--- config.mk ---
export PLATFORM = ihp-sg13g2
export DESIGN_NAME = instr_fetch_stage
export DESIGN_NICKNAME = d
export VERILOG_FILES = /design/src/rtl/instr_fetch_pkg.sv /design/src/rtl/instr_fetch_stage_if_id_reg.sv /design/src/rtl/instr_fetch_stage.sv
export SDC_FILE = /design/constraint.sdc
export NUM_CORES = 1
export LEC_CHECK = 0
export BUFFER_PORTS_ARGS = -buffer_cell sg13g2_buf_1
export CORE_UTILIZATION = 35
export DETAILED_ROUTE_END_ITERATION = 12
export GPL_TIMING_DRIVEN = 0
export MAX_ROUTING_LAYER = Metal4
export PLACE_DENSITY = 0.66
export SLEW_MARGIN = 20
export SYNTH_ARGS = -nofsm -noshare
export SYNTH_HDL_FRONTEND = slang
export SYNTH_SLANG_ARGS = --single-unit
--- constraint.sdc ---
create_clock -name clk -period 1.11 [get_ports clk]
set_input_delay 0.0555 -clock clk [delete_from_list [all_inputs] [get_ports clk]]
set_output_delay 0.0555 -clock clk [all_outputs]
set_load 0.1 [all_outputs]
--- src/rtl/instr_fetch_pkg.sv ---
// Shared definitions for the instruction fetch stage and its consumers.
//   fetch_state_e : fetch controller states (BOOT, RUN, HALT)
//   NOP_INSTR_C   : bubble encoding (addi x0,x0,0) placed in IF/ID
//   PC_INCR       : byte distance between sequential instructions
//   if_id_t       : IF/ID record {pc, instr, valid} for the decode stage
package instr_fetch_pkg;

  localparam int          IF_ADDR_WIDTH = 8;
  localparam int          PC_INCR       = 4;
  localparam logic [31:0] NOP_INSTR_C   = 32'h0000_0013;

  typedef enum logic [1:0] {
    ST_BOOT = 2'd0,
    ST_RUN  = 2'd1,
    ST_HALT = 2'd2
  } fetch_state_e;

  typedef struct packed {
    logic [IF_ADDR_WIDTH-1:0] pc;
    logic [31:0]              instr;
    logic                     valid;
  } if_id_t;

endpackage

--- src/rtl/instr_fetch_stage_if_id_reg.sv ---
// IF/ID pipeline register.
//   clk, reset        : clock, synchronous active-high reset
//   hold              : keep the current contents (stall / boot)
//   flush             : replace contents with a bubble (wins over hold)
//   next_pc/next_instr: instruction captured when neither hold nor flush
//   pc, instr, valid  : registered IF/ID contents
// A bubble keeps the last pc value; only instr and valid mark it as empty.
module if_id_reg
  import instr_fetch_pkg::*;
#(
  parameter int          ADDR_WIDTH = IF_ADDR_WIDTH,
  parameter logic [31:0] NOP_INSTR  = NOP_INSTR_C
) (
  input  logic                  clk,
  input  logic                  reset,
  input  logic                  hold,
  input  logic                  flush,
  input  logic [ADDR_WIDTH-1:0] next_pc,
  input  logic [31:0]           next_instr,
  output logic [ADDR_WIDTH-1:0] pc,
  output logic [31:0]           instr,
  output logic                  valid
);

  // NOTE: state registers are written with non-blocking assignments so every
  // flop samples the pre-edge values regardless of statement order.
  always_ff @(posedge clk) begin
    if (reset) begin
      pc    <= '0;
      instr <= NOP_INSTR;
      valid <= 1'b0;
    end else if (flush) begin
      instr <= NOP_INSTR;
      valid <= 1'b0;
    end else if (!hold) begin
      pc    <= next_pc;
      instr <= next_instr;
      valid <= 1'b1;
    end
  end

endmodule

--- src/rtl/instr_fetch_stage.sv ---
// Instruction fetch stage: owns the PC, addresses an asynchronous-read
// instruction memory and fills the IF/ID register for decode.
//   clk, reset        : clock, synchronous active-high reset
//   stall             : decode hazard; freeze PC and IF/ID
//   branch_taken      : redirect from execute to branch_target (word aligned)
//   halt              : stop fetching until reset
//   instruction       : memory word for inst_addr, same cycle
//   inst_addr         : memory byte address (the PC register)
//   if_id_pc/instr/valid : IF/ID contents
//   fetch_count       : saturating count of valid instructions latched
//   halted            : controller is in HALT
module instr_fetch_stage
  import instr_fetch_pkg::*;
#(
  parameter int                    ADDR_WIDTH  = IF_ADDR_WIDTH,
  parameter logic [ADDR_WIDTH-1:0] RESET_PC    = '0,
  parameter logic [31:0]           NOP_INSTR   = NOP_INSTR_C,
  parameter int                    COUNT_WIDTH = 16
) (
  input  logic                   clk,
  input  logic                   reset,
  input  logic                   stall,
  input  logic                   branch_taken,
  input  logic [ADDR_WIDTH-1:0]  branch_target,
  input  logic                   halt,
  input  logic [31:0]            instruction,
  output logic [ADDR_WIDTH-1:0]  inst_addr,
  output logic [ADDR_WIDTH-1:0]  if_id_pc,
  output logic [31:0]            if_id_instr,
  output logic                   if_id_valid,
  output logic [COUNT_WIDTH-1:0] fetch_count,
  output logic                   halted
);

  localparam logic [ADDR_WIDTH-1:0] PC_STEP = ADDR_WIDTH'(PC_INCR);

  fetch_state_e          state;
  logic [ADDR_WIDTH-1:0] pc;
  logic                  capture;
  logic                  flush;

  assign inst_addr = pc;

  // IF/ID control: halt and redirect both squash the instruction currently
  // being fetched; HALT keeps re-asserting the bubble; BOOT and stall hold.
  // NOTE: every always_comb output gets a default first so no path leaves it
  // unassigned, which would otherwise infer a latch.
  always_comb begin
    capture = 1'b0;
    flush   = 1'b0;
    unique case (state)
      ST_RUN: begin
        if (halt || branch_taken) flush = 1'b1;
        else if (!stall)          capture = 1'b1;
      end
      ST_HALT: flush = 1'b1;
      default: ;
    endcase
  end

  // Controller, PC and counter. Priority in RUN: halt, branch, stall, fetch.
  always_ff @(posedge clk) begin
    if (reset) begin
      state       <= ST_BOOT;
      pc          <= RESET_PC;
      fetch_count <= '0;
      halted      <= 1'b0;
    end else begin
      unique case (state)
        ST_BOOT: state <= ST_RUN;
        ST_RUN: begin
          if (halt) begin
            state  <= ST_HALT;
            halted <= 1'b1;
          end else if (branch_taken) begin
            pc <= {branch_target[ADDR_WIDTH-1:2], 2'b00};
          end else if (!stall) begin
            pc <= pc + PC_STEP;
            if (fetch_count != '1) fetch_count <= fetch_count + 1'b1;
          end
        end
        ST_HALT: ;
        default: state <= ST_BOOT;
      endcase
    end
  end

  if_id_reg #(
    .ADDR_WIDTH (ADDR_WIDTH),
    .NOP_INSTR  (NOP_INSTR)
  ) u_if_id (
    .clk        (clk),
    .reset      (reset),
    .hold       (!capture),
    .flush      (flush),
    .next_pc    (pc),
    .next_instr (instruction),
    .pc         (if_id_pc),
    .instr      (if_id_instr),
    .valid      (if_id_valid)
  );

endmodule

Word-level counts from Yosys, hierarchy flattened
Index checks and enable logic that the tools add are counted.
{ "totals": {"regBits": 68, "latch_bits": 0, "ram_bits": 0, "romBits": 0, "in_bits": 45, "out_inout_bits": 66, "word_cells": 36, "n_memories": 0} }
{ "classes": {"n_addsub": 2, "multipliers": 0, "div_mod_pow": 0, "order_cmp": 0, "n_eq_ne": 5, "shifts": 0, "n_mux": 9, "n_bitwise": 5, "n_reduce_logical": 8} }
{ "ops": {"columns": ["operator", "n"], "rows": [
  ["$add A16 B1 Y16 const B", 1],
  ["$mux W8", 2],
  ["$ne A16 B16 Y1 const B", 1],
  ["$add A8 B3 Y8 const B", 1],
  ["$pmux W2 S3", 1],
  ["$reduce_and A2 Y1", 3],
  ["$not A1 Y1", 5],
  ["$reduce_and A5 Y1", 1],
  ["$mux W1", 4],
  ["$reduce_and A3 Y1", 1],
  ["$eq A2 B1 Y1 const B", 1],
  ["$eq A2 B2 Y1 const B", 1],
  ["$logic_not A2 Y1", 1],
  ["$mux W2", 1],
  ["$ne A2 B1 Y1 const B", 1],
  ["$ne A2 B2 Y1 const B", 1],
  ["$pmux W1 S2", 1],
  ["$reduce_or A2 Y1", 1],
  ["$logic_or A1 B1 Y1", 1]
]} }

Logic depth before layout (Yosys ltp)
Gate-level depths: netlist of the first run.
{ "depth": {"depth_word": 5, "depth_mapped": 8} }

Modules after synthesis
Synthesis of the first run repeated with hierarchy kept, for this count alone.
{ "unflattened": {"cells_unflattened": 362, "hier_area_um2": 6343.1} }
{ "by_module_without_submodules": {"columns": ["module", "instances", "cells_per_inst", "area_per_inst_um2", "seq_area_each_um2"], "rows": [
  ["if_id_reg", 1, 176, 3538.1, 2008.5],
  ["instr_fetch_stage", 1, 186, 2805.0, 1224.7]
]} }

Least setup slack after synthesis of the first run
OpenSTA, ideal clock, no wires.
{ "synth_timing": {"path_type": "flip-flop to flip-flop", "startpoint": "register fetch_count[0]", "endpoint": "register fetch_count[8]", "arrival_ps": 1337, "required_time_ps": 988, "slack_ps": -349, "path_stages_with_launch": 6, "n_path_buf": 1, "period_less_slack_ps": 1459, "path_cell_list": "dfrbpq_1 > and2_1 > buf_8 > nand4_1 > nor4_1 > mux2_1"} }
{ "synth_between": {"elab_chain_cells": 2, "elab_cells_between_ends": 3} }
{ "synth_lines": {"columns": ["item", "line_no", "rtl"], "rows": [
  ["from (decl)", "instr_fetch_stage.sv:31", "output logic [COUNT_WIDTH-1:0] fetch_count,"],
  ["from (signal assigned)", "instr_fetch_stage.sv:79", "if (fetch_count != '1) fetch_count <= fetch_count + 1'b1;"],
  ["branches (longest 2 deep; another with $add A16 B1 Y16)", null, null]
]} }
Several ways; the timed one is not identified.
A chain may end at the register's enable or synchronous reset.

Worst setup path in the final report of the first run
{ "layout_timing": {"startpoint": "register fetch_count[0]", "endpoint": "register fetch_count[11]"} }
Same word-level chain as after synthesis.

==> results of run 1 <==
metrics by stage:
step / worst slack, ps / hold slack, ps / area, um2 / power (mW)
5_1_grt: -68.0 / 27.0 / 8790 / 5.76
3_3_place_gp: -149 / 222 / 6970 / 3.51
6_report: -40.9 / 28.8 / 8790 / 5.54
3_5_place_dp: -509 / 225 / 7120 / 3.53
2_1_floorplan: -167 / 131 / 6230 / 3.43
4_1_cts: 0.623 / 10.2 / 8510 / 5.57
state kept, by name, indices dropped and copies added (netlist names):
signal and cells:
fetch_count 16, halted 1, inst_addr 6, u_if_id.valid 1
state 2, u_if_id.pc 6, u_if_id.instr 32
kinds of logic after synthesis:
group | count (synthesis)
compound gates | 72
buf+inv | 44
flops | 64
mux | 6
other cells | 2
simple gates | 161
synthesized netlist by cell type:
library cell,count
nand2_1,77
dfrbpq_1,64
a21oi_1,53
buf_1,19
inv_1,15
nor2_1,14
nand3_1,11
nor4_1,10
o21ai_1,9
nand4_1,8
a221oi_1,7
nor3_1,7
and2_1,6
mux2_1,6
and3_1,5
buf_2,5
nand2b_1,5
nor2b_1,5
buf_4,4
or2_1,4
a22oi_1,2
and4_1,2
nand3b_1,2
or3_1,2
a21o_1,1
buf_8,1
nor2_2,1
nor2b_2,1
nor3_2,1
tiehi,1
tielo,1
worst max-delay path, cell delays in order, from the launching register on:
cell	delay, ps
dfrbpq_2	200
and2_1	120
buf_8	90
nand4_1	120
buf_4	120
buf_1	80
nor4_2	170
a221oi_1	120
routing by layer:
metal | up-vias | wire length (um) | GRT usage (%)
Metal1 | 1718 | - | -
Metal2 | 1421 | 7800 | 18.6
Metal3 | 53 | 6070 | 11.6
Metal4 | 0 | 304 | 0.121
Metal5 | - | 0 | -
area by class of cell:
type,instances,area share (%)
multi-input cells,239,26.2
clock buffers,31,5.62
flip-flops and latches,64,36.1
inverters,15,0.950
tie cells,68,5.62
plain buffers,26,3.63
repair buffers,183,21.9
worst paths after layout:
| kind | to | depth (start not counted) | startpoint |
|---|---|---|---|
| worst max register to register | fetch_count[11] | 7 | fetch_count[0] |
| worst min register to register | u_if_id.instr[19] | 2 | u_if_id.instr[19] |
| worst max-delay path | fetch_count[11] | 7 | fetch_count[0] |
| worst min-delay path | inst_addr[6] | 4 | branch_target[6] |
repair_timing:
| action | 4_1_cts | 5_1_grt |
|---|---|---|
| resized for setup | 36 | 22 |
| endpoints found under the setup margin | 54 | 48 |
| setup buffers | 9 | 14 |
| pin swaps | 9 | 14 |
| hold buffers | 36 | 1 |
| hold endpoints to repair | 38 | 1 |
| gates cloned | 0 | 0 |
power groups by stage:
| stage | clock network [mW] | logic [mW] | registers, mW |
|---|---|---|---|
| detailed placement | 0 | 0.340 | 3.19 |
| floorplan | 0 | 0.150 | 3.28 |
| global route | 2.09 | 0.501 | 3.16 |
| global placement | 0 | 0.320 | 3.19 |
| finish | 1.91 | 0.463 | 3.16 |
| CTS | 1.97 | 0.439 | 3.16 |
==> impl_metrics.csv, run 1 <==
group,metric,value,unit
layout,antenna_cells,0,
layout,fin_cells,626,
timing,fmax,0.869,GHz
layout,final_common_cell,"buf_1",
place,dp.cells,538,
layout,final_util,55.4,%
layout,syn2layout_area_growth,54.4,%
pwr,ir_drop,9810,uV
logic_synthesis,ys_types,31,
logic_synthesis,synth_seq_cells,64,
logic_synthesis,synthMuxAreaShare,1.91,%
timing,fin_crit_sh,104,%
layout,seqCellArea,3170,um2
pwr,swShare,17.6,%
floorplanning,io_pins,111,
detailed_routing,dr_total_vias,3192,
detailed_routing,route.detailed.drc,0,
detailed_routing,routedWlPerCell,22.6,um
floorplanning,die_h,162,um
place,place_hpwl,10400,um
timing,fin_crit,1150,ps
grt,first_global_vias,3397,
floorplanning,design.die.area,26400,um2
detailed_routing,viasPerCell,5.10,
layout,fill_cells,894,
timing,worst_slack,-40.9,ps
detailed_routing,drt_iter0_markers,168,
grt,grt_max_degree,17,
logic_synthesis,netlist_instances,349,
worst_setup_path,required,1300,ps
pwr,p_seq_share,57.1,%
grt,grt_pass1_wl,21900,um
floorplanning,die_width,162,um
logic_synthesis,yosys.area.top_type_share,55.1,%
logic_synthesis,netlist_area,5690,um2
pwr,total_leakage_power,497,nW
grt,grt.total_usage,10.3,%
detailed_routing,dr.pass1.iters,4,
logic_synthesis,synth-compound-area-share,12.3,%
place,port_buffers,102,
logic_synthesis,post-synth-top-area-cell,"dfrbpq_1",
timing,tns,-135,ps
pwr,pwr-share-clk,34.5,%
worst_setup_path,cp-start-kind,"flip-flop",
timing,relSlewSlack,82.2,%
logic_synthesis,synth_area_leaders,"dfrbpq_1 55%, nand2_1 9.8%, a21oi_1 8.5%, buf_1 2.4%, nor4_1 1.9%",
detailed_routing,ant_nets,0,
layout,nets,659,
status,violations,"fanout limit, setup timing",
timing,setup_viol,5,
floorplanning,taps,0,
clock_tree,clock_sinks,64,
logic_synthesis,synth-simple-area-share,24.3,%
clock_tree,cts_tree,"done",
logic_synthesis,synth_comb_area_leader,"simple AND/OR/NAND/NOR gates",
floorplanning,core_area,15900,um2
clock_tree,clk_latency,330,ps
place,gp_congestion,0.612,
clock_tree,htree_levels,4,
logic_synthesis,synth.avg_cell_area,16.3,um2
timing,drv_fanout,1,
logic_synthesis,yosysSeqAreaShare,55.1,%
grt,overflow,0,
status,outcome,"finished, violations left",
pwr,p_per_area,630,nW/um2
worst_setup_path,critical_path.endpoint_type,"flip-flop",
clock_tree,clockBufferDepth,2,
min_path,min_path_type,"primary input to flip-flop",
worst_setup_path,crit_fanout,6,
layout,multi_input_area,2300,um2
clock_tree,cts_root_buf,"buf_4",
flow_run,cap_violations,0,
floorplanning,rows,33,
floorplanning,start_util,35.8,%
timing,max_slew.worst_pin.slew,446,ps
timing,finalHoldViolCount,0,
pwr,p_int,4.56,mW
worst_setup_path,reg2reg_setup_slack,-40,ps
logic_synthesis,synth_xor_xnor_area_share,0,%
clock_tree,clkTransAtPathRegs,30,ps
clock_tree,cts_buffers,17,
timing,rsz0062_at_grt,"true",
logic_synthesis,yosysWarningCount,1,
timing,slew_viol_final,0,
pwr,combPwrFrac,8.4,%
detailed_routing,wirelength,14200,um
layout,layout_common_cells,"154 x buf_1, 76 x nand2_1, 64 x tiehi, 51 x a21oi_1, 43 x dfrbpq_1",
layout,layout-drive-gt1-share,14.2,%
timing,finClkSkew,10.3,ps
worst_setup_path,crit_type,"flip-flop to flip-flop",
worst_setup_path,arrival,1340,ps
pwr,p_switching,0.977,mW
grt,antenna_found_initial,0,
Power figures use the tool's default switching activity.
==> run 2, diff against run 1 <==
--- a/config.mk
+++ b/config.mk
@@ -9,6 +9,7 @@
 export CORE_UTILIZATION = 35
 export DETAILED_ROUTE_END_ITERATION = 12
 export GPL_TIMING_DRIVEN = 0
+export HOLD_SLACK_MARGIN = 0.05
 export MAX_ROUTING_LAYER = Metal4
 export PLACE_DENSITY = 0.66
 export SLEW_MARGIN = 20
==> impl_metrics.csv, run 2 (synthesized netlist as in run 1, its figures left out) <==
group,metric,value,unit
clock_tree,cts_buffers,17,
status,outcome,"finished, violations left",
grt,grt.total_usage,10.3,%
layout,seqCellArea,3170,um2
clock_tree,htree_levels,4,
place,dpl-instance-area,7120,um2
worst_setup_path,critical-path-slowest-cell,"dfrbpq_2",
grt,overflow,0,
grt,first_global_vias,3415,
place,dpl_worst_slack,-509,ps
timing,max_slew.worst_pin.slew,447,ps
place,port_buffers,102,
worst_setup_path,path_cells,"and2_1 -> buf_8 -> nand4_1 -> buf_4 -> buf_1 -> nor4_2 -> a221oi_1",
detailed_routing,dr_total_vias,3189,
min_path,min_path_type,"primary input to flip-flop",
layout,largest_reg_flops,32,
floorplanning,die_h,162,um
floorplanning,die_width,162,um
clock_tree,clock_sinks,64,
worst_setup_path,cp-start-kind,"flip-flop",
layout,fill_cells,889,
worst_setup_path,ff2ff_path_depth,7,
detailed_routing,route.detailed.drc,0,
pwr,ir_drop,9780,uV
detailed_routing,dr.pass1.iters,4,
floorplanning,start_util,35.8,%
timing,worst_slack,-36.3,ps
timing,relSlewSlack,82.2,%
timing,finalHoldViolCount,0,
layout,final_common_cell,"buf_1",
worst_setup_path,critPathMaxStageDelay,200,ps
layout,multi_input_area,2300,um2
layout,layout_common_cells,"153 x buf_1, 76 x nand2_1, 64 x tiehi, 51 x a21oi_1, 43 x dfrbpq_1",
timing,drv_fanout,1,
place,gp_congestion,0.612,
timing,fin_crit,1150,ps
grt,grt_pass1_wl,22000,um
layout,syn2layout_area_growth,55.9,%
worst_setup_path,crit_fanout,6,
timing,slew_viol_final,0,
pwr,total_leakage_power,493,nW
worst_setup_path,arrival,1340,ps
floorplanning,rows,33,
timing,setup_viol,5,
flow_run,cap_violations,0,
worst_setup_path,required,1300,ps
detailed_routing,wl_metal3,6130,um
layout,antenna_cells,0,
layout,reg_top3,"u_if_id.instr x32, fetch_count x16",
worst_setup_path,critical_path.endpoint_type,"flip-flop",
floorplanning,design.die.area,26400,um2
timing,finClkSkew,10.2,ps
status,violations,"fanout limit, setup timing",
timing,fmax,0.872,GHz
detailed_routing,viasPerCell,5.05,
layout,layout-drive-gt1-share,14.3,%
pwr,p_per_area,626,nW/um2
clock_tree,clockBufferDepth,2,
detailed_routing,wl_metal4,246,um
timing,rsz0062_at_grt,"true",
place,place_hpwl,10400,um
worst_setup_path,crit_type,"flip-flop to flip-flop",
layout,nets,664,
detailed_routing,wl_metal2,7910,um
floorplanning,io_pins,111,
clock_tree,clkTransAtPathRegs,40,ps
grt,antenna_found_initial,0,
floorplanning,core_area,15900,um2
detailed_routing,wirelength,14300,um
layout,regMostFlops,"u_if_id.instr",
clock_tree,cts_root_buf,"buf_4",
layout,final_area,8870,um2
clock_tree,cts_tree,"done",
grt,grt_max_degree,17,
detailed_routing,routedWlPerCell,22.6,um
clock_tree,clk_latency,330,ps
min_path,hold_path_depth,5,
floorplanning,taps,0,
detailed_routing,ant_nets,0,
detailed_routing,drt_iter0_markers,147,
timing,fin_crit_sh,103,%
==> run 2: cell types whose count changed in the layout (fill, tap and decap cells not counted) <==
| cell | before | now |
|---|---|---|
| buf_1 | 154 | 153 |
| dlygate4sd3_1 | 37 | 42 |
| buf_2 | 9 | 10 |
==> run 2: repair_timing <==
| action | 4_1_cts | 5_1_grt |
|---|---|---|
| endpoints found under the setup margin | 54 | 48 |
| gates resized for setup | 36 | 23 |
| setup buffers | 9 | 14 |
| pin swaps | 9 | 14 |
| hold buffers | 42 | 0 |
| gates cloned | 0 | 0 |
| endpoints found under the hold margin | 42 | 0 |
==> run 2: power breakdown <==
part	switching [mW]	internal [mW]
Combinational	0.281	0.196
Clock	0.684	1.23
Sequential	0.0128	3.15
==> run 2: final timing paths <==
path                                           to              start  slack (ps)
worst min-delay path               fetch_count[1]              stall         120
worst min register to register  u_if_id.instr[19]  u_if_id.instr[19]         290
worst max-delay path              fetch_count[11]     fetch_count[0]         -40
worst max register to register    fetch_count[11]     fetch_count[0]         -40
==> run 2: metal layers <==
layer | vias up | share of wire, % | GRT usage, %
Metal5 | - | 0 | -
Metal3 | 41 | 43 | 11.7
Metal2 | 1422 | 55 | 18.8
Metal1 | 1726 | - | -
Metal4 | 0 | 1.7 | 0.121
==> run 2: cell type report <==
class | count | share of cell area (%)
Timing Repair Buffer | 188 | 22.6
Sequential cell | 64 | 35.8
Clock buffer | 31 | 5.56
Buffer | 26 | 3.60
Tie cell | 68 | 5.56
Multi-Input combinational cell | 239 | 25.9
Inverter | 15 | 0.941
==> run 2: stage by stage <==
step	std cells	setup TNS [ps]	power (mW)	hold slack, ps	util (%)
4_1_cts	618	0	5.59	88.5	54.2
5_1_grt	631	-378	5.77	121	55.9
6_report	631	-116	5.55	122	55.9
3_5_place_dp	538	-13660	3.53	225	44.9
2_1_floorplan	415	-773	3.43	131	-
3_3_place_gp	517	-1200	3.51	222	43.9
==> run 2: critical path, delay by kind of cell, from the launching register on <==
kind / cells / cell delay, ps
simple gates: 3 / 410
flops: 1 / 200
buf+inv: 3 / 290
compound gates: 1 / 120
==> run 3, diff against run 2 <==
--- a/config.mk
+++ b/config.mk
@@ -5,7 +5,7 @@
 export SDC_FILE = /design/constraint.sdc
 export NUM_CORES = 1
 export LEC_CHECK = 0
-export BUFFER_PORTS_ARGS = -buffer_cell sg13g2_buf_1
+export BUFFER_PORTS_ARGS = -buffer_cell sg13g2_buf_4
 export CORE_UTILIZATION = 35
 export DETAILED_ROUTE_END_ITERATION = 12
 export GPL_TIMING_DRIVEN = 0
==> impl_metrics.csv, run 3 (synthesized netlist as in run 1, its figures left out) <==
group,metric,value,unit
status,outcome,"finished, violations left",
status,violations,"fanout limit",
timing,drv_fanout,1,
floorplanning,design.die.area,26400,um2
grt,overflow,0,
detailed_routing,dr.pass1.iters,4,
floorplanning,start_util,35.8,%
floorplanning,die_width,162,um
floorplanning,rows,33,
layout,layout-drive-gt1-share,33.3,%
clock_tree,clockBufferDepth,2,
layout,regMostFlops,"u_if_id.instr",
floorplanning,io_pins,111,
timing,fmax,0.904,GHz
clock_tree,cts_buffers,17,
min_path,min_path_type,"primary input to flip-flop",
layout,fin_cells,637,
worst_setup_path,required,1320,ps
layout,nets,670,
grt,grt.total_usage,10.7,%
floorplanning,core_area,15900,um2
worst_setup_path,crit_type,"flip-flop to flip-flop",
worst_setup_path,reg2reg_setup_slack,4,ps
worst_setup_path,r2r_start,"fetch_count[0]",
floorplanning,die_h,162,um
timing,fin_crit_sh,99.6,%
layout,multi_input_area,2380,um2
detailed_routing,route.detailed.drc,0,
worst_setup_path,critical_path.endpoint_type,"flip-flop",
place,dp.cells,538,
timing,tns,0,ps
detailed_routing,dr_total_vias,3294,
place,dpl-instance-area,7860,um2
timing,rsz0062_at_grt,"true",
worst_setup_path,arrival,1320,ps
clock_tree,clock_sinks,64,
layout,syn2layout_area_growth,72.5,%
layout,reg_top3,"u_if_id.instr x32, fetch_count x16",
grt,grt_pass1_wl,22700,um
layout,antenna_cells,0,
timing,setup_viol,0,
place,gp_congestion,0.609,
detailed_routing,wirelength,15100,um
place,port_buffers,102,
timing,relSlewSlack,91.0,%
min_path,min_from,"branch_target[5]",
layout,final_common_cell,"buf_4",
clock_tree,cts_tree,"done",
worst_setup_path,crit_fanout,6,
place,place_hpwl,10900,um
detailed_routing,viasPerCell,5.17,
clock_tree,clkTransAtPathRegs,30,ps
timing,finClkSkew,3.62,ps
timing,fin_crit,1110,ps
timing,max_slew.worst_pin.slew,225,ps
timing,slew_viol_final,0,
layout,largest_reg_flops,32,
timing,finalHoldViolCount,0,
layout,seqCellArea,3170,um2
grt,antenna_found_initial,0,
grt,grt_max_degree,17,
layout,layout_common_cells,"113 x buf_4, 68 x nand2_1, 64 x tiehi, 56 x buf_1, 44 x dfrbpq_1",
detailed_routing,routedWlPerCell,23.7,um
detailed_routing,drt_iter0_markers,188,
pwr,p_per_area,575,nW/um2
clock_tree,clk_latency,330,ps
flow_run,cap_violations,0,
floorplanning,taps,0,
worst_setup_path,critPathLaunch,"fetch_count[0]",
timing,holdWs,77.2,ps
layout,fill_cells,816,
detailed_routing,ant_nets,0,
worst_setup_path,cp-start-kind,"flip-flop",
pwr,fin_total_pwr,5.64,mW
clock_tree,htree_levels,4,
clock_tree,cts_root_buf,"buf_4",
layout,final_area,9810,um2
grt,first_global_vias,3377,
pwr,ir_drop,7930,uV
pwr,total_leakage_power,463,nW
==> run 3: worst max-delay path, stage by stage (launching register included) <==
cell and delay (ps):
dfrbpq_2 200, and2_1 110, buf_8 80, nand4_1 100, buf_4 130, buf_1 100
nor3_2 90, mux2_1 180
==> run 3: area by class of cell <==
type | count | area share, %
Sequential cell | 64 | 32.3
Tie cell | 68 | 5.03
Buffer | 24 | 3.40
Multi-Input combinational cell | 239 | 24.3
Clock buffer | 31 | 5.03
Inverter | 15 | 0.832
Timing Repair Buffer | 196 | 29.1
==> run 3: report_power, final <==
group / total, mW / switching [mW] / internal (mW)
clock: 1.91 / 0.681 / 1.22
combinational: 0.569 / 0.296 / 0.273
sequential: 3.16 / 0.0143 / 3.15
total: 5.64 / 0.991 / 4.65
==> run 3: path summary, 6_finish.rpt <==
path,end,cells past startpoint
setup / recovery,fetch_count[7],7
hold / removal,inst_addr[5],4
setup reg to reg,fetch_count[7],7
hold reg to reg,u_if_id.instr[20],2
==> run 3: layer usage <==
layer	track usage [%]	wire length, um	up-vias
Metal1	-	-	1738
Metal2	20.1	8570	1478
Metal3	11.5	6210	78
Metal4	0.191	342	0
Metal5	-	0	-
==> run 3: metrics by stage <==
stage	setup slack [ps]	util, %
floorplan	-167	-
global placement	-161	48.6
detailed placement	-530	49.5
CTS	-26.3	58.2
global route	-74.5	61.9
finish	4.10	61.9
==> run 3: timing repair <==
action                                 CTS  global route
setup buffers                           11            22
endpoints found under the hold margin   41             0
resized for setup                       27            61
hold buffers                            40             0
pin swaps                                4            28
cloned                                   0             0
setup endpoints to repair               53            57
